## src/rtl/demux_tdm_pkg.sv

```systemverilog
// demux_tdm_pkg: shared types and constants for the TDM nibble demultiplexer.
// Optional feature macro: DEMUX_TDM_CHKSUM_EN adds a fifth XOR-checksum slot
// to every frame and widens the slot index to 3 bits.
package demux_tdm_pkg;

    // Receiver states: waiting for start, collecting slots, publishing a frame.
    typedef enum logic [1:0] {
        ST_IDLE   = 2'd0,
        ST_RECV   = 2'd1,
        ST_COMMIT = 2'd2
    } state_e;

    // Number of data channels carried in every frame.
    localparam int NUM_CH = 4;

`ifdef DEMUX_TDM_CHKSUM_EN
    // Four data slots followed by one checksum slot.
    localparam int NUM_SLOTS = 5;
    localparam int SLOT_W    = 3;
`else
    // Four data slots, no checksum.
    localparam int NUM_SLOTS = 4;
    localparam int SLOT_W    = 2;
`endif

    // Index of a slot within a frame.
    typedef logic [SLOT_W-1:0] slot_idx_t;

    localparam slot_idx_t SLOT_ZERO = slot_idx_t'(0);
    localparam slot_idx_t SLOT_ONE  = slot_idx_t'(1);
    localparam slot_idx_t LAST_SLOT = slot_idx_t'(NUM_SLOTS - 1);

endpackage

```

## src/rtl/demux_tdm_idle_timer.sv

```systemverilog
// demux_tdm_idle_timer: counts idle cycles down from TIMEOUT while a frame is
// being received. clear_i reloads the counter, tick_i consumes one idle cycle,
// and expire_o flags the tick that exhausts the budget. With TIMEOUT=0 the
// counter is not built and expire_o is held low.
module demux_tdm_idle_timer #(
    parameter int TIMEOUT = 16
) (
    input  logic clk,
    input  logic rst_n,
    input  logic clear_i,
    input  logic tick_i,
    output logic expire_o
);

    generate
        if (TIMEOUT > 0) begin : g_timer
            localparam int CNT_W = $clog2(TIMEOUT + 1);
            localparam logic [CNT_W-1:0] CNT_LOAD = CNT_W'(TIMEOUT);
            localparam logic [CNT_W-1:0] CNT_ONE  = CNT_W'(1);
            localparam logic [CNT_W-1:0] CNT_ZERO = CNT_W'(0);

            logic [CNT_W-1:0] cnt_q;
            logic [CNT_W-1:0] cnt_d;

            // Next count: reload on clear, step down on an idle tick, else hold.
            always_comb begin
                cnt_d = cnt_q;
                if (clear_i) begin
                    cnt_d = CNT_LOAD;
                end else if (tick_i && (cnt_q != CNT_ZERO)) begin
                    cnt_d = cnt_q - CNT_ONE;
                end else begin
                    cnt_d = cnt_q;
                end
            end

            // Counter register; reset leaves a full idle budget loaded.
            always_ff @(posedge clk or negedge rst_n) begin
                if (!rst_n) begin
                    cnt_q <= CNT_LOAD;
                end else begin
                    cnt_q <= cnt_d;
                end
            end

            // The tick that sees one remaining idle cycle is the expiring one.
            assign expire_o = tick_i && !clear_i && (cnt_q == CNT_ONE);
        end else begin : g_tieoff
            logic unused_s;
            assign unused_s = clk ^ rst_n ^ clear_i ^ tick_i;
            assign expire_o = 1'b0;
        end
    endgenerate

endmodule

```

## src/rtl/demux_tdm_b4.sv

```systemverilog
// demux_tdm_b4: time-division demultiplexer for a 4-slot nibble frame.
// Slots arrive on din qualified by din_vld after a start strobe; slot k is
// staged in shadow[k] and all four output channels are loaded together in the
// COMMIT cycle that follows acceptance of the last slot. Partial or aborted
// frames never disturb o0..o3.
// Optional feature macro: DEMUX_TDM_CHKSUM_EN (fifth slot = XOR of slots 0..3;
// a mismatch aborts the frame with an err pulse instead of committing).
module demux_tdm_b4
    import demux_tdm_pkg::*;
#(
    parameter int WIDTH   = 4,
    parameter int TIMEOUT = 16
) (
    input  logic             clk,
    input  logic             rst_n,
    input  logic             start,
    input  logic [WIDTH-1:0] din,
    input  logic             din_vld,
    output logic [WIDTH-1:0] o0,
    output logic [WIDTH-1:0] o1,
    output logic [WIDTH-1:0] o2,
    output logic [WIDTH-1:0] o3,
    output slot_idx_t        s,
    output logic             busy,
    output logic             frame_vld,
    output logic             err
);

    localparam logic [WIDTH-1:0] DATA_ZERO = {WIDTH{1'b0}};

    // XOR fold of the four staged data slots, used as the frame checksum.
    function automatic logic [WIDTH-1:0] xor_fold(
        input logic [WIDTH-1:0] a,
        input logic [WIDTH-1:0] b,
        input logic [WIDTH-1:0] c,
        input logic [WIDTH-1:0] d
    );
        return a ^ b ^ c ^ d;
    endfunction

    state_e           state_q;
    slot_idx_t        s_q;
    slot_idx_t        s_inc_d;
    logic             busy_q;
    logic             frame_vld_q;
    logic             err_q;
    logic [WIDTH-1:0] shadow_q [NUM_CH];
    logic [WIDTH-1:0] out_q    [NUM_CH];

    logic [1:0]       wr_idx_s;
    logic             last_slot_s;
    logic             chk_slot_s;
    logic             chk_ok_s;
    logic             tmr_clear_s;
    logic             tmr_tick_s;
    logic             tmr_expire_s;

    // Slot bookkeeping: where the next data slot lands and whether the
    // current slot closes the frame (and, with a checksum, whether it matches).
    always_comb begin
        wr_idx_s    = s_q[1:0];
        last_slot_s = (s_q == LAST_SLOT);
        s_inc_d     = s_q + SLOT_ONE;
`ifdef DEMUX_TDM_CHKSUM_EN
        chk_slot_s  = last_slot_s;
        chk_ok_s    = (din == xor_fold(shadow_q[0], shadow_q[1],
                                       shadow_q[2], shadow_q[3]));
`else
        chk_slot_s  = 1'b0;
        chk_ok_s    = 1'b1;
`endif
    end

    // Idle timer control: only plain non-valid RECV cycles consume budget;
    // leaving RECV, a restart or any accepted slot refills it.
    always_comb begin
        tmr_clear_s = (state_q != ST_RECV) || start || din_vld;
        tmr_tick_s  = (state_q == ST_RECV) && !start && !din_vld;
    end

    demux_tdm_idle_timer #(
        .TIMEOUT (TIMEOUT)
    ) u_idle_timer (
        .clk      (clk),
        .rst_n    (rst_n),
        .clear_i  (tmr_clear_s),
        .tick_i   (tmr_tick_s),
        .expire_o (tmr_expire_s)
    );

    // Frame FSM with registered outputs, staging registers and channel outputs.
    always_ff @(posedge clk or negedge rst_n) begin
        if (!rst_n) begin
            state_q     <= ST_IDLE;
            s_q         <= SLOT_ZERO;
            busy_q      <= 1'b0;
            frame_vld_q <= 1'b0;
            err_q       <= 1'b0;
            for (int i = 0; i < NUM_CH; i++) begin
                shadow_q[i] <= DATA_ZERO;
                out_q[i]    <= DATA_ZERO;
            end
        end else begin
            frame_vld_q <= 1'b0;
            err_q       <= 1'b0;
            case (state_q)
                ST_IDLE: begin
                    if (start) begin
                        // New frame; a slot on the same cycle is slot 0.
                        state_q <= ST_RECV;
                        busy_q  <= 1'b1;
                        s_q     <= din_vld ? SLOT_ONE : SLOT_ZERO;
                        if (din_vld) begin
                            shadow_q[0] <= din;
                        end
                    end else begin
                        state_q <= ST_IDLE;
                        busy_q  <= 1'b0;
                        s_q     <= SLOT_ZERO;
                    end
                end

                ST_RECV: begin
                    if (start) begin
                        // Silent restart: drop the partial frame, begin anew.
                        state_q <= ST_RECV;
                        busy_q  <= 1'b1;
                        s_q     <= din_vld ? SLOT_ONE : SLOT_ZERO;
                        if (din_vld) begin
                            shadow_q[0] <= din;
                        end
                    end else if (din_vld) begin
                        if (!chk_slot_s) begin
                            shadow_q[wr_idx_s] <= din;
                        end
                        if (last_slot_s) begin
                            s_q <= SLOT_ZERO;
                            if (chk_ok_s) begin
                                state_q <= ST_COMMIT;
                                busy_q  <= 1'b1;
                            end else begin
                                state_q <= ST_IDLE;
                                busy_q  <= 1'b0;
                                err_q   <= 1'b1;
                            end
                        end else begin
                            s_q <= s_inc_d;
                        end
                    end else if (tmr_expire_s) begin
                        // Link went quiet for too long: abandon the frame.
                        state_q <= ST_IDLE;
                        busy_q  <= 1'b0;
                        s_q     <= SLOT_ZERO;
                        err_q   <= 1'b1;
                    end else begin
                        state_q <= ST_RECV;
                    end
                end

                ST_COMMIT: begin
                    // Publish all channels at once; shadow reads see old data
                    // even if slot 0 of the next frame is captured now.
                    for (int i = 0; i < NUM_CH; i++) begin
                        out_q[i] <= shadow_q[i];
                    end
                    frame_vld_q <= 1'b1;
                    if (start) begin
                        state_q <= ST_RECV;
                        busy_q  <= 1'b1;
                        s_q     <= din_vld ? SLOT_ONE : SLOT_ZERO;
                        if (din_vld) begin
                            shadow_q[0] <= din;
                        end
                    end else begin
                        state_q <= ST_IDLE;
                        busy_q  <= 1'b0;
                        s_q     <= SLOT_ZERO;
                    end
                end

                default: begin
                    state_q <= ST_IDLE;
                    busy_q  <= 1'b0;
                    s_q     <= SLOT_ZERO;
                end
            endcase
        end
    end

    assign o0        = out_q[0];
    assign o1        = out_q[1];
    assign o2        = out_q[2];
    assign o3        = out_q[3];
    assign s         = s_q;
    assign busy      = busy_q;
    assign frame_vld = frame_vld_q;
    assign err       = err_q;

endmodule

```

## config.mk

```make
export PLATFORM = asap7
export DESIGN_NAME = demux_tdm_b4
export DESIGN_NICKNAME = d
export VERILOG_FILES = /design/src/rtl/demux_tdm_pkg.sv /design/src/rtl/demux_tdm_idle_timer.sv /design/src/rtl/demux_tdm_b4.sv
export SDC_FILE = /design/constraint.sdc
export NUM_CORES = 1
export LEC_CHECK = 0
export BUFFER_PORTS_ARGS = -buffer_cell BUFx2_ASAP7_75t_R
export CAP_MARGIN = 20
export CELL_PAD_IN_SITES_DETAIL_PLACEMENT = 0
export CELL_PAD_IN_SITES_GLOBAL_PLACEMENT = 1
export CORE_MARGIN = 1
export CORE_UTILIZATION = 47
export CORNER = BC
export CTS_CLUSTER_SIZE = 20
export DETAILED_ROUTE_END_ITERATION = 6
export HOLD_SLACK_MARGIN = 5.0
export PLACE_DENSITY = 0.83
export SLEW_MARGIN = 5
export SYNTH_ARGS = -nofsm -noshare
export SYNTH_HDL_FRONTEND = slang
export SYNTH_SLANG_ARGS = --single-unit
```

## constraint.sdc

```tcl
# times in ps, capacitances in fF
create_clock -name clk -period 210 [get_ports clk]
set_clock_uncertainty 10 [all_clocks]
set_input_delay 21 -clock clk [delete_from_list [all_inputs] [get_ports clk]]
set_output_delay 21 -clock clk [all_outputs]
set_load 5 [all_outputs]
```

==> impl_results.md, run 1 <==
- Status: complete, no violations
- Synth Instances: just under 200
- TritonCTS clock tree: done
- CP startpoint kind: register
- Avg Cell Area, Syn: roughly 0.15 sq um
- Routed WL: 501 microns
- N_diodes: 0
- M3 usage: 0.133
- Gate power share: 0.263
- Crit path time final: about 190 ps
- Synthesis-to-layout area growth: 25.6%
- Die width: ~10 microns
- M3 wire length: between 200 and 250 microns
- I/O pin count: 29
- Reg2reg end: shadow_q[7]
- Placed insts: between 300 and 400
- Final TNS setup: 0 ps
- WP data required: between 200 and 250 ps
- WL M4: between 40 and 50 microns
- Yosys cell types: 28
- Synth top area share: 0.558
- Iteration-0 DRC count of the detailed router: 68
- Pre-antenna DRT Iters: 3
- Final Wtd Congestion: approximately 0.51
- Setup violators final: 0
- Vias in the first global route: 1847
- Vias per inst: between 5 and 6
- Worst-path clk slew: between 20 and 30 ps
- Worst r2r path cells: 4
- Standard-cell rows: 29
- Switching share of power: 0.318
- Worst slack, placed: 28.4 ps
- Mapped cell area: around 30 sq um
- YS warnings: 1
- Root Driver: BUFx2
- Reg2reg start: state_q[0]
- Power density over the cells: a little under 20000 nW/um^2
- # clock sinks: between 40 and 50
- Post-DP HPWL: between 300 and 400 microns
- Fraction of registers with async set/reset: 1.00
- Total track usage: 0.0692
- Non-Filler Instances: 350
- Synth top area cells: DFFASRHQNx1 (56%), OA21x2 (9.6%), INVx1 (5.3%)
- Hold Fails Final Rpt: 0
- Max cap viols: 0
- CP arrival: 205 ps
- R2R Setup Slk: 23 ps
- Register area share after synthesis: 0.558
- Sum of routed wire segments on M2: 186 microns
- Max FO, Critical Path: 10
- Pleak: about 17 nW
- Largest net degree at the start of global routing: 27
- Worst relative slew slack: 0.729
- RSZ-0062 raised after global routing: no
- Fraction of layout cells with a size suffix above 1: 0.342
- Hold crit path type: in -> async
- Synth cell count leaders: DFFASRHQNx1 (44), INVx1 (36), OA21x2 (28)
- P_sw: roughly 0.00024 W
- Seq cells post-synth: 44
- Ys flop type: DFFASRHQNx1
- Die height: 9.97 microns
- IO Port Bufs: 28
- First-pass GRT wire length: between 800 and 900 microns
- Nets@finish: 299
- Slowest CP cell: DFFASRHQNx1
- Core Box Area: roughly 62 sq um
- Post-synth top area cell: DFFASRHQNx1
- Most common cell in the synthesized netlist: DFFASRHQNx1
- Worst path cell trace: INVx1 -> AND4x2 -> AND3x1 -> AO21x1
- Worst-skew pair later-pin latency: roughly 40 ps
- M2 Use GR: 0.157
- Internal Pwr Total: 0.000507 W
- Post-route ant nets: 0
- Die footprint: approximately 99 sq um
- Seq pwr share: 0.441
- Crit share post-route: 0.890
- Least-Margin Pin Slew: 86.7 ps
- Via count: roughly 2000
- Congestion Overflow GR: 0
- Fin worst setup slack: 23.0 ps
- Htree depth: 2
- Max Freq: between 5000 and 6000 MHz
- Hold_ws: 10.3 ps
- Crit path capture type: register
- CP Launch Point: state_q[0]
- Pins over their slew limit: 0
- Drt wl/cell: approximately 1.4 microns
- Inserted Clock Buffers: 5
- Grt peak-use layer: M2
- Starting Density: 0.481
- Clock share of power: 0.296
- CTS Buffer Depth: 2
- Worst Setup Path Type: reg -> reg
- Peak supply drop: roughly 4.8 mV
- M4 usage in global routing: 0.0267
- DRC violations left: 0
- Critical Path Max Stage Delay: about 57 ps
## layout by cell type (no fill, tap or decap)
master	count
AND2x2	4
OR5x1	2
INVx1	36
OR3x1	8
AND4x1	2
BUFx3	3
AO21x1	11
OR2x2	1
OA21x2	28
BUFx6f	1
NOR2x1	2
AO31x2	1
XOR2x2	1
AO32x1	1
BUFx12	2
NAND2x1	18
OR2x6	1
DFFASRHQNx1	44
OAI21x1	7
BUFx2	53
AND5x1	1
AOI21x1	2
BUFx8	1
AOI22x1	1
AO221x1	1
OA211x2	2
AND3x1	12
AND4x2	1
TIEHIx1	44
INVx3	1
## power by group through the flow
stage	Sequential, W	Clock, W	Combinational (W)
after floorplan	0.000332	0	0.000150
after global placement	0.000335	0	0.000186
after detailed placement	0.000335	0	0.000187
after CTS	0.000328	0.000222	0.000196
after global routing	0.000331	0.000232	0.000206
final	0.000328	0.000220	0.000195
## sequential cells by signal, indices dropped and copies added (netlist names)
| name | flops |
|---|---|
| u_idle_timer.g_timer.cnt_q | 5 |
| err | 1 |
| o1 | 4 |
| o2 | 4 |
| s | 2 |
| state_q | 2 |
| busy | 1 |
| o0 | 4 |
| shadow_q | 16 |
| frame_vld | 1 |
| o3 | 4 |
## through the flow
stage               total power, W  area, sq um   util
global placement          0.000521         35.1  0.564
floorplan                 0.000482         31.8      -
CTS                       0.000745         37.5  0.603
detailed placement        0.000523         35.1  0.564
finish                    0.000743         37.5  0.604
global route              0.000769         37.5  0.604
## layout make-up
| cell class | instances | area (sq um) |
|---|---|---|
| Tie cell | 44 | 1.92 |
| Timing Repair Buffer | 52 | 3.91 |
| Inverter | 37 | 1.65 |
| Clock buffer | 8 | 1.01 |
| Tap cell | 58 | 1.69 |
| Sequential cell | 44 | 16.7 |
| Multi-Input combinational cell | 107 | 10.7 |
| Fill cell | 339 | 24.6 |
## logic make-up after synthesis
family | count (synthesis) | share of synthesized area
XOR/XNOR | 1 | 0.00537
other | 1 | 0.00146
flip-flops | 44 | 0.558
AO/OA/AOI/OAI | 54 | 0.192
AND/OR/NAND/NOR | 52 | 0.160
buffers and inverters | 46 | 0.0829
## worst max-delay path by stage
| stage | endpoint | slack, ps | cells after the start |
|---|---|---|---|
| after floorplan | o1[0] | 38 | 5 |
| after global placement | state_q[0] | 30 | 4 |
| after detailed placement | state_q[0] | 28 | 4 |
| after CTS | state_q[0] | 25 | 4 |
| after global routing | state_q[0] | 17 | 4 |
| final | shadow_q[7] | 23 | 4 |
## critical path: cells and delay by family (launching register included)
kind | cells | cell delay, ps
buf+inv | 1 | 35
compound gates | 1 | 11
flops | 1 | 57
simple gates | 2 | 61
## routing by layer
layer	vias to the layer above	share of wire
M1	785	-
M2	1096	0.37
M3	103	0.49
M4	20	0.098
M5	0	0.038
M6	0	0
M7	-	0
## timing repair
item                                   CTS  global route
hold buffers                            19             1
endpoints found under the hold margin   44             1
gates resized for setup                  0             0
setup buffers                            0             0
(Power assumes the default switching activity.)
==> run 2, diff against run 1 <==
Settings changed: ABC_AREA from default to 1.
==> run 2 against run 1 <==
Effect of this change: sequential share of layout area shrank 3.6 points; sequential power barely moved; power fell by 5.3%; non-clock buffer count shrank 3; die area rose by 9.4%; critical path type unchanged; critical endpoint is now shadow_q[3]; largest power group unchanged; highest routed layer unchanged.
==> impl_results.md, run 2 <==
- Status: complete, no violations
- CTS Buffer Depth: 2
- First-pass GRT wire length: around 900 microns
- Hold crit path type: in -> reg
- Max FO, Critical Path: 9
- IO Port Bufs: 28
- Largest registers: shadow_q x16, u_idle_timer.g_timer.cnt_q x5
- Htree depth: 2
- Sequential Area: roughly 17 sq um
- Crit path top cell by count: NAND2x2
- Critical Path End: shadow_q[3]
- Pre-antenna DRT Iters: 3
- Mapped cell area: approximately 33 sq um
- Synth cell count leaders: DFFASRHQNx1 (44), INVx1 (36), NOR2x1 (29)
- Max Freq: 5100 MHz
- Max cap viols: 0
- Crit share post-route: 0.934
- R2R Setup Slk: 14 ps
- Worst r2r path cells: 5
- Worst-path clk slew: 32 ps
- YS warnings: 1
- DRC violations left: 0
- Worst path cell trace: NOR2x2 -> NAND2x2 -> INVx2 -> NAND2x2 -> OA21x2
- WP buf/inv: 1
- Synth top area share: 0.499
- Power density over the cells: about 17000 nW/um^2
- N_diodes: 0
- Biggest register: shadow_q
- Most common cell in the synthesized netlist: DFFASRHQNx1
- Reg2reg end: shadow_q[3]
- Total track usage: 0.0629
- Fraction of layout cells with a size suffix above 1: 0.324
- Post-CTS Setup Inserts: 0
- Yosys cell types: 27
- Reg2reg start: state_q[0]
- Largest register FFs: 16
- Multi-input gate area: 13.9 sq um
- TritonCTS clock tree: done
- Standard-cell rows: 30
- Crit-path leading delay family: flip-flops
- Ys flop type: DFFASRHQNx1
- Setup violators final: 0
- Commonest non-fill, non-tap cell in the layout: BUFx2
- Hold depth: 5
- Seq cells post-synth: 44
- Crit. path cell count: 5
- Die width: 10.4 microns
- Final Wtd Congestion: ~0.53
- Pins over their slew limit: 0
- Layout fillers: 395
- Via count: roughly 2100
- # clock sinks: 44
- CP arrival: 214 ps
- Post-DP HPWL: 404 microns
- Critical Path Max Stage Delay: roughly 70 ps
- Least-Margin Pin Slew: about 67 ps
- Most frequent cells in the layout: BUFx2 (49), DFFASRHQNx1 (44), TIEHIx1 (44), INVx1 (36), NOR2x1 (29)
- CP Launch Point: state_q[0]
- Starting Density: 0.493
- Core Box Area: ~68 sq um
- Crit path capture type: register
- Vias per inst: 5.37
- Die footprint: ~110 sq um
- Root Driver: BUFx2
- Inserted Clock Buffers: 5
- Synthesis-to-layout area growth: 22.3%
- Vias in the first global route: about 2000
- Iteration-0 DRC count of the detailed router: 63
- Largest net degree at the start of global routing: 32
- Routed WL: roughly 510 microns
- RSZ-0062 raised after global routing: no
- Crit path time final: 196 ps
- Worst relative slew slack: 0.789
- Worst Setup Path Type: reg -> reg
- Peak supply drop: about 4.0 mV
- Die height: 10.4 microns
- Synth top area cells: DFFASRHQNx1 (50%), NOR2x1 (7.6%), AO21x1 (4.7%)
- Final TNS setup: 0 ps
- Pleak: around 20 nW
- CP startpoint kind: register
- Post-route ant nets: 0
- Post-cts sizing count: 0
- Placement Cell Area: 39.0 sq um
- Cell area after layout: slightly above 40 sq um
- Drt wl/cell: around 1.3 microns
- Worst-skew pair later-pin latency: between 40 and 50 ps
- WP data required: ~230 ps
- Congestion Overflow GR: 0
- Avg Cell Area, Syn: 0.143 sq um
- Hold Fails Final Rpt: 0
- I/O pin count: 29
- Fraction of registers with async set/reset: 1.00
- Register area share after synthesis: 0.499
- Slowest CP cell: DFFASRHQNx1
- Post-synth top area cell: DFFASRHQNx1
- Synth Instances: ~230
- Nets@finish: between 300 and 400
## run 2: cell count changes in the layout (fill, tap and decap cells not counted), moves of 4 or more
cell / delta
NOR2x1: +27
OAI21x1: +5
AO21x2: +8
INVx2: +5
AND3x1: -6
AO21x1: +7
AND2x2: +9
NOR2x2: +5
OR4x1: +4
AOI21x1: +5
OR3x1: -8
OA21x2: -18
BUFx2: -4
## run 2: worst reg2reg max path: stages (launching register included)
cell	delay (ps)
DFFASRHQNx1	70
NOR2x2	24
NAND2x2	21
INVx2	15
NAND2x2	21
OA21x2	21
## run 2: through the flow
| stage | util | instances | hold slack [ps] | setup WS (ps) | power, W |
|---|---|---|---|---|---|
| final | 0.603 | 390 | 6.27 | 13.9 | 0.000703 |
| after global routing | 0.603 | 390 | 5.27 | 10.8 | 0.000729 |
| after CTS | 0.602 | 389 | 5.70 | 15.9 | 0.000708 |
| after detailed placement | 0.575 | 366 | 16.4 | 21.5 | 0.000538 |
| after global placement | 0.575 | 366 | 16.1 | 24.1 | 0.000536 |
| after floorplan | - | 277 | -14.8 | 33.9 | 0.000498 |
## run 2: worst min path at each step
stage,startpoint,endpoint,slack [ps]
floorplan,rst_n,u_idle_timer.g_timer.cnt_q[4],-15
global placement,rst_n,u_idle_timer.g_timer.cnt_q[1],16
finish,din[1],shadow_q[5],6
global route,din[1],shadow_q[5],5
CTS,din[1],shadow_q[5],6
detailed placement,rst_n,u_idle_timer.g_timer.cnt_q[1],16
## run 2: layout make-up
| type | count | area share |
|---|---|---|
| flip-flops and latches | 44 | 0.408 |
| inverters | 45 | 0.0542 |
| multi-input cells | 140 | 0.340 |
| repair buffers | 49 | 0.0906 |
| clock buffers | 6 | 0.0132 |
| clock inverters | 2 | 0.00428 |
| tie cells | 44 | 0.0471 |
| well taps | 60 | 0.0428 |
## run 2: repair_timing
action | in CTS | in global routing
hold endpoints to repair | 58 | 1
setup endpoints to repair | 0 | 0
hold buffers | 15 | 1
## run 2: layer usage
layer | up-vias | wire length [microns] | track usage
M1 | 874 | - | -
M2 | 1133 | 204 | 0.143
M3 | 69 | 260 | 0.124
M4 | 20 | 29 | 0.0207
M5 | 0 | 19 | 0.0200
M6 | 0 | 0 | 0
M7 | - | 0 | 0
## run 2: kinds of logic after synthesis
family,Yosys count,share of synthesized area
AND/OR/NAND/NOR,83,0.240
AO/OA/AOI/OAI,57,0.176
buffers and inverters,49,0.0837
flip-flops,44,0.499
other,1,0.00131
## run 2: power by group
part	switching [W]	internal [W]
Clock	0.000107	0.0000610
Combinational	0.000121	0.0000899
Sequential	0.0000302	0.000295
Total	0.000257	0.000446
==> run 3, diff against run 2 <==
--- a/config.mk
+++ b/config.mk
@@ -17,5 +17,5 @@
 export DETAILED_ROUTE_END_ITERATION = 6
 export HOLD_SLACK_MARGIN = 5.0
-export PLACE_DENSITY = 0.83
+export PLACE_DENSITY_LB_ADDON = 0.2
 export SLEW_MARGIN = 5
 export SYNTH_ARGS = -nofsm -noshare
==> constraint.sdc (replaced) <==
# times in ps, capacitances in fF
create_clock -name clk -period 200 [get_ports clk]
set_clock_uncertainty 10 [all_clocks]
set_input_delay 30 -clock clk [delete_from_list [all_inputs] [get_ports clk]]
set_output_delay 30 -clock clk [all_outputs]
set_load 5 [all_outputs]
==> run 3 against run 2 <==
Effect of this change: global-route usage grew 0.10 points; wire length grew 1.9%; register-to-register slack gained 5 ps; critical path depth is the same; sequential power grew 5%; sequential share of layout area grew 0.20 points; combinational power grew 6%; critical path type unchanged.
==> impl_results.md, run 3 (synthesized netlist as in run 2, its figures left out) <==
- Status: complete, no violations
- # clock sinks: 44
- Starting Density: 0.493
- Hold Fails Final Rpt: 0
- WP data required: around 220 ps
- Post-cts sizing count: 0
- Post-DP HPWL: a little over 400 microns
- Final TNS setup: 0 ps
- Hold Buf Count CTS: 10
- Core Box Area: roughly 68 sq um
- Crit path capture type: register
- Worst-path clk slew: between 30 and 40 ps
- Power density over the cells: roughly 18000 nW/um^2
- Root Driver: BUFx2
- Most frequent cells in the layout: DFFASRHQNx1 (44), TIEHIx1 (44), BUFx2 (44), INVx1 (36), NOR2x1 (29)
- Reg2reg start: state_q[0]
- Pins over their slew limit: 0
- CP startpoint kind: register
- Die width: about 10 microns
- Pre-antenna DRT Iters: 3
- Die footprint: 109 sq um
- Critical Path End: shadow_q[2]
- Crit path time final: roughly 180 ps
- Worst relative slew slack: 0.784
- Peak supply drop: 4.48 mV
- Critical Path Max Stage Delay: between 60 and 70 ps
- Worst Setup Path Type: reg -> reg
- Post-route ant nets: 0
- Synthesis-to-layout area growth: 21.7%
- Post-layout util: 0.600
- Congestion Overflow GR: 0
- First-pass GRT wire length: around 910 microns
- Worst r2r path cells: 5
- Nets@finish: 333
- Inserted Clock Buffers: 5
- Max FO, Critical Path: 9
- Post-CTS Setup Inserts: 0
- Largest register FFs: 16
- Htree depth: 2
- Worst path cell trace: NOR2x2 -> NAND2x2 -> INVx2 -> NAND2x2 -> OA21x2
- Multi-input gate area: 13.9 sq um
- Non-Filler Instances: 386
- CP Launch Point: state_q[0]
- Via count: roughly 2100
- Least-Margin Pin Slew: just under 70 ps
- Vias in the first global route: around 2100
- IO Port Bufs: 28
- Placed insts: ~370
- Drt wl/cell: ~1.4 microns
- N_diodes: 0
- Reg2reg end: shadow_q[2]
- Hold crit path type: in -> reg
- R2R Setup Slk: about 18 ps
- Worst-skew pair later-pin latency: a little under 40 ps
- Biggest register: shadow_q
- Hold_ws: between 6 and 7 ps
- Die height: 10.4 microns
- Final Wtd Congestion: just over 0.5
- Largest registers: shadow_q x16, u_idle_timer.g_timer.cnt_q x5
- Slowest CP cell: DFFASRHQNx1
- Total track usage: 0.0639
- Standard-cell rows: 30
- CP arrival: 200 ps
- Pleak: ~20 nW
- Sequential Area: roughly 17 sq um
- I/O pin count: 29
- Max cap viols: 0
- Crit path top cell by count: NAND2x2
- Vias per inst: ~5.5
- Setup violators final: 0
- CTS Buffer Depth: 2
- DRC violations left: 0
- Fraction of layout cells with a size suffix above 1: 0.316
- Max Freq: roughly 5500 MHz
- TritonCTS clock tree: done
- Layout fillers: about 390
- Iteration-0 DRC count of the detailed router: 31
- RSZ-0062 raised after global routing: no
- Crit share post-route: 0.908
- Routed WL: between 500 and 600 microns
- Largest net degree at the start of global routing: 25
## run 3: worst min path at each step
stage,start,end,cells after the start
finish,din[3],shadow_q[3],3
global route,din[2],shadow_q[2],3
global placement,shadow_q[12],shadow_q[12],3
floorplan,rst_n,u_idle_timer.g_timer.cnt_q[4],0
detailed placement,shadow_q[12],shadow_q[12],3
CTS,din[3],shadow_q[3],3
## run 3: stage by stage
stage	instance area [sq um]	total power [W]	setup WS, ps
2_1_floorplan	35.3	0.000523	23.9
3_3_place_gp	39.1	0.000565	21.9
3_5_place_dp	39.1	0.000567	19.8
4_1_cts	40.6	0.000756	17.9
5_1_grt	40.7	0.000778	12.7
6_report	40.7	0.000751	18.4
## run 3: routing by layer
| metal | wire [microns] | vias to the layer above | GRT usage |
|---|---|---|---|
| M1 | - | 866 | - |
| M2 | 213 | 1141 | 0.143 |
| M3 | 256 | 87 | 0.128 |
| M4 | 32 | 21 | 0.0196 |
| M5 | 20 | 0 | 0.0219 |
| M6 | 0 | 0 | 0 |
| M7 | 0 | - | 0 |
## run 3: layout make-up
| cell class | instances | area share |
|---|---|---|
| flip-flops and latches | 44 | 0.410 |
| clock buffers | 7 | 0.0176 |
| multi-input cells | 140 | 0.342 |
| clock inverters | 1 | 0.00179 |
| repair buffers | 45 | 0.0842 |
| well taps | 60 | 0.0430 |
| tie cells | 44 | 0.0473 |
| inverters | 45 | 0.0545 |
## run 3: worst max-delay path, delay by kind of cell (launching register included)
family	cells	cell delay [ps]
AOI/OAI and AO/OA	1	20
buffers and inverters	1	15
and+or+nand+nor	3	61
DFF	1	61
## run 3: power by group
part | switching [W] | internal (W)
Sequential | 0.0000306 | 0.000309
Clock | 0.000107 | 0.0000818
Combinational | 0.000128 | 0.0000939
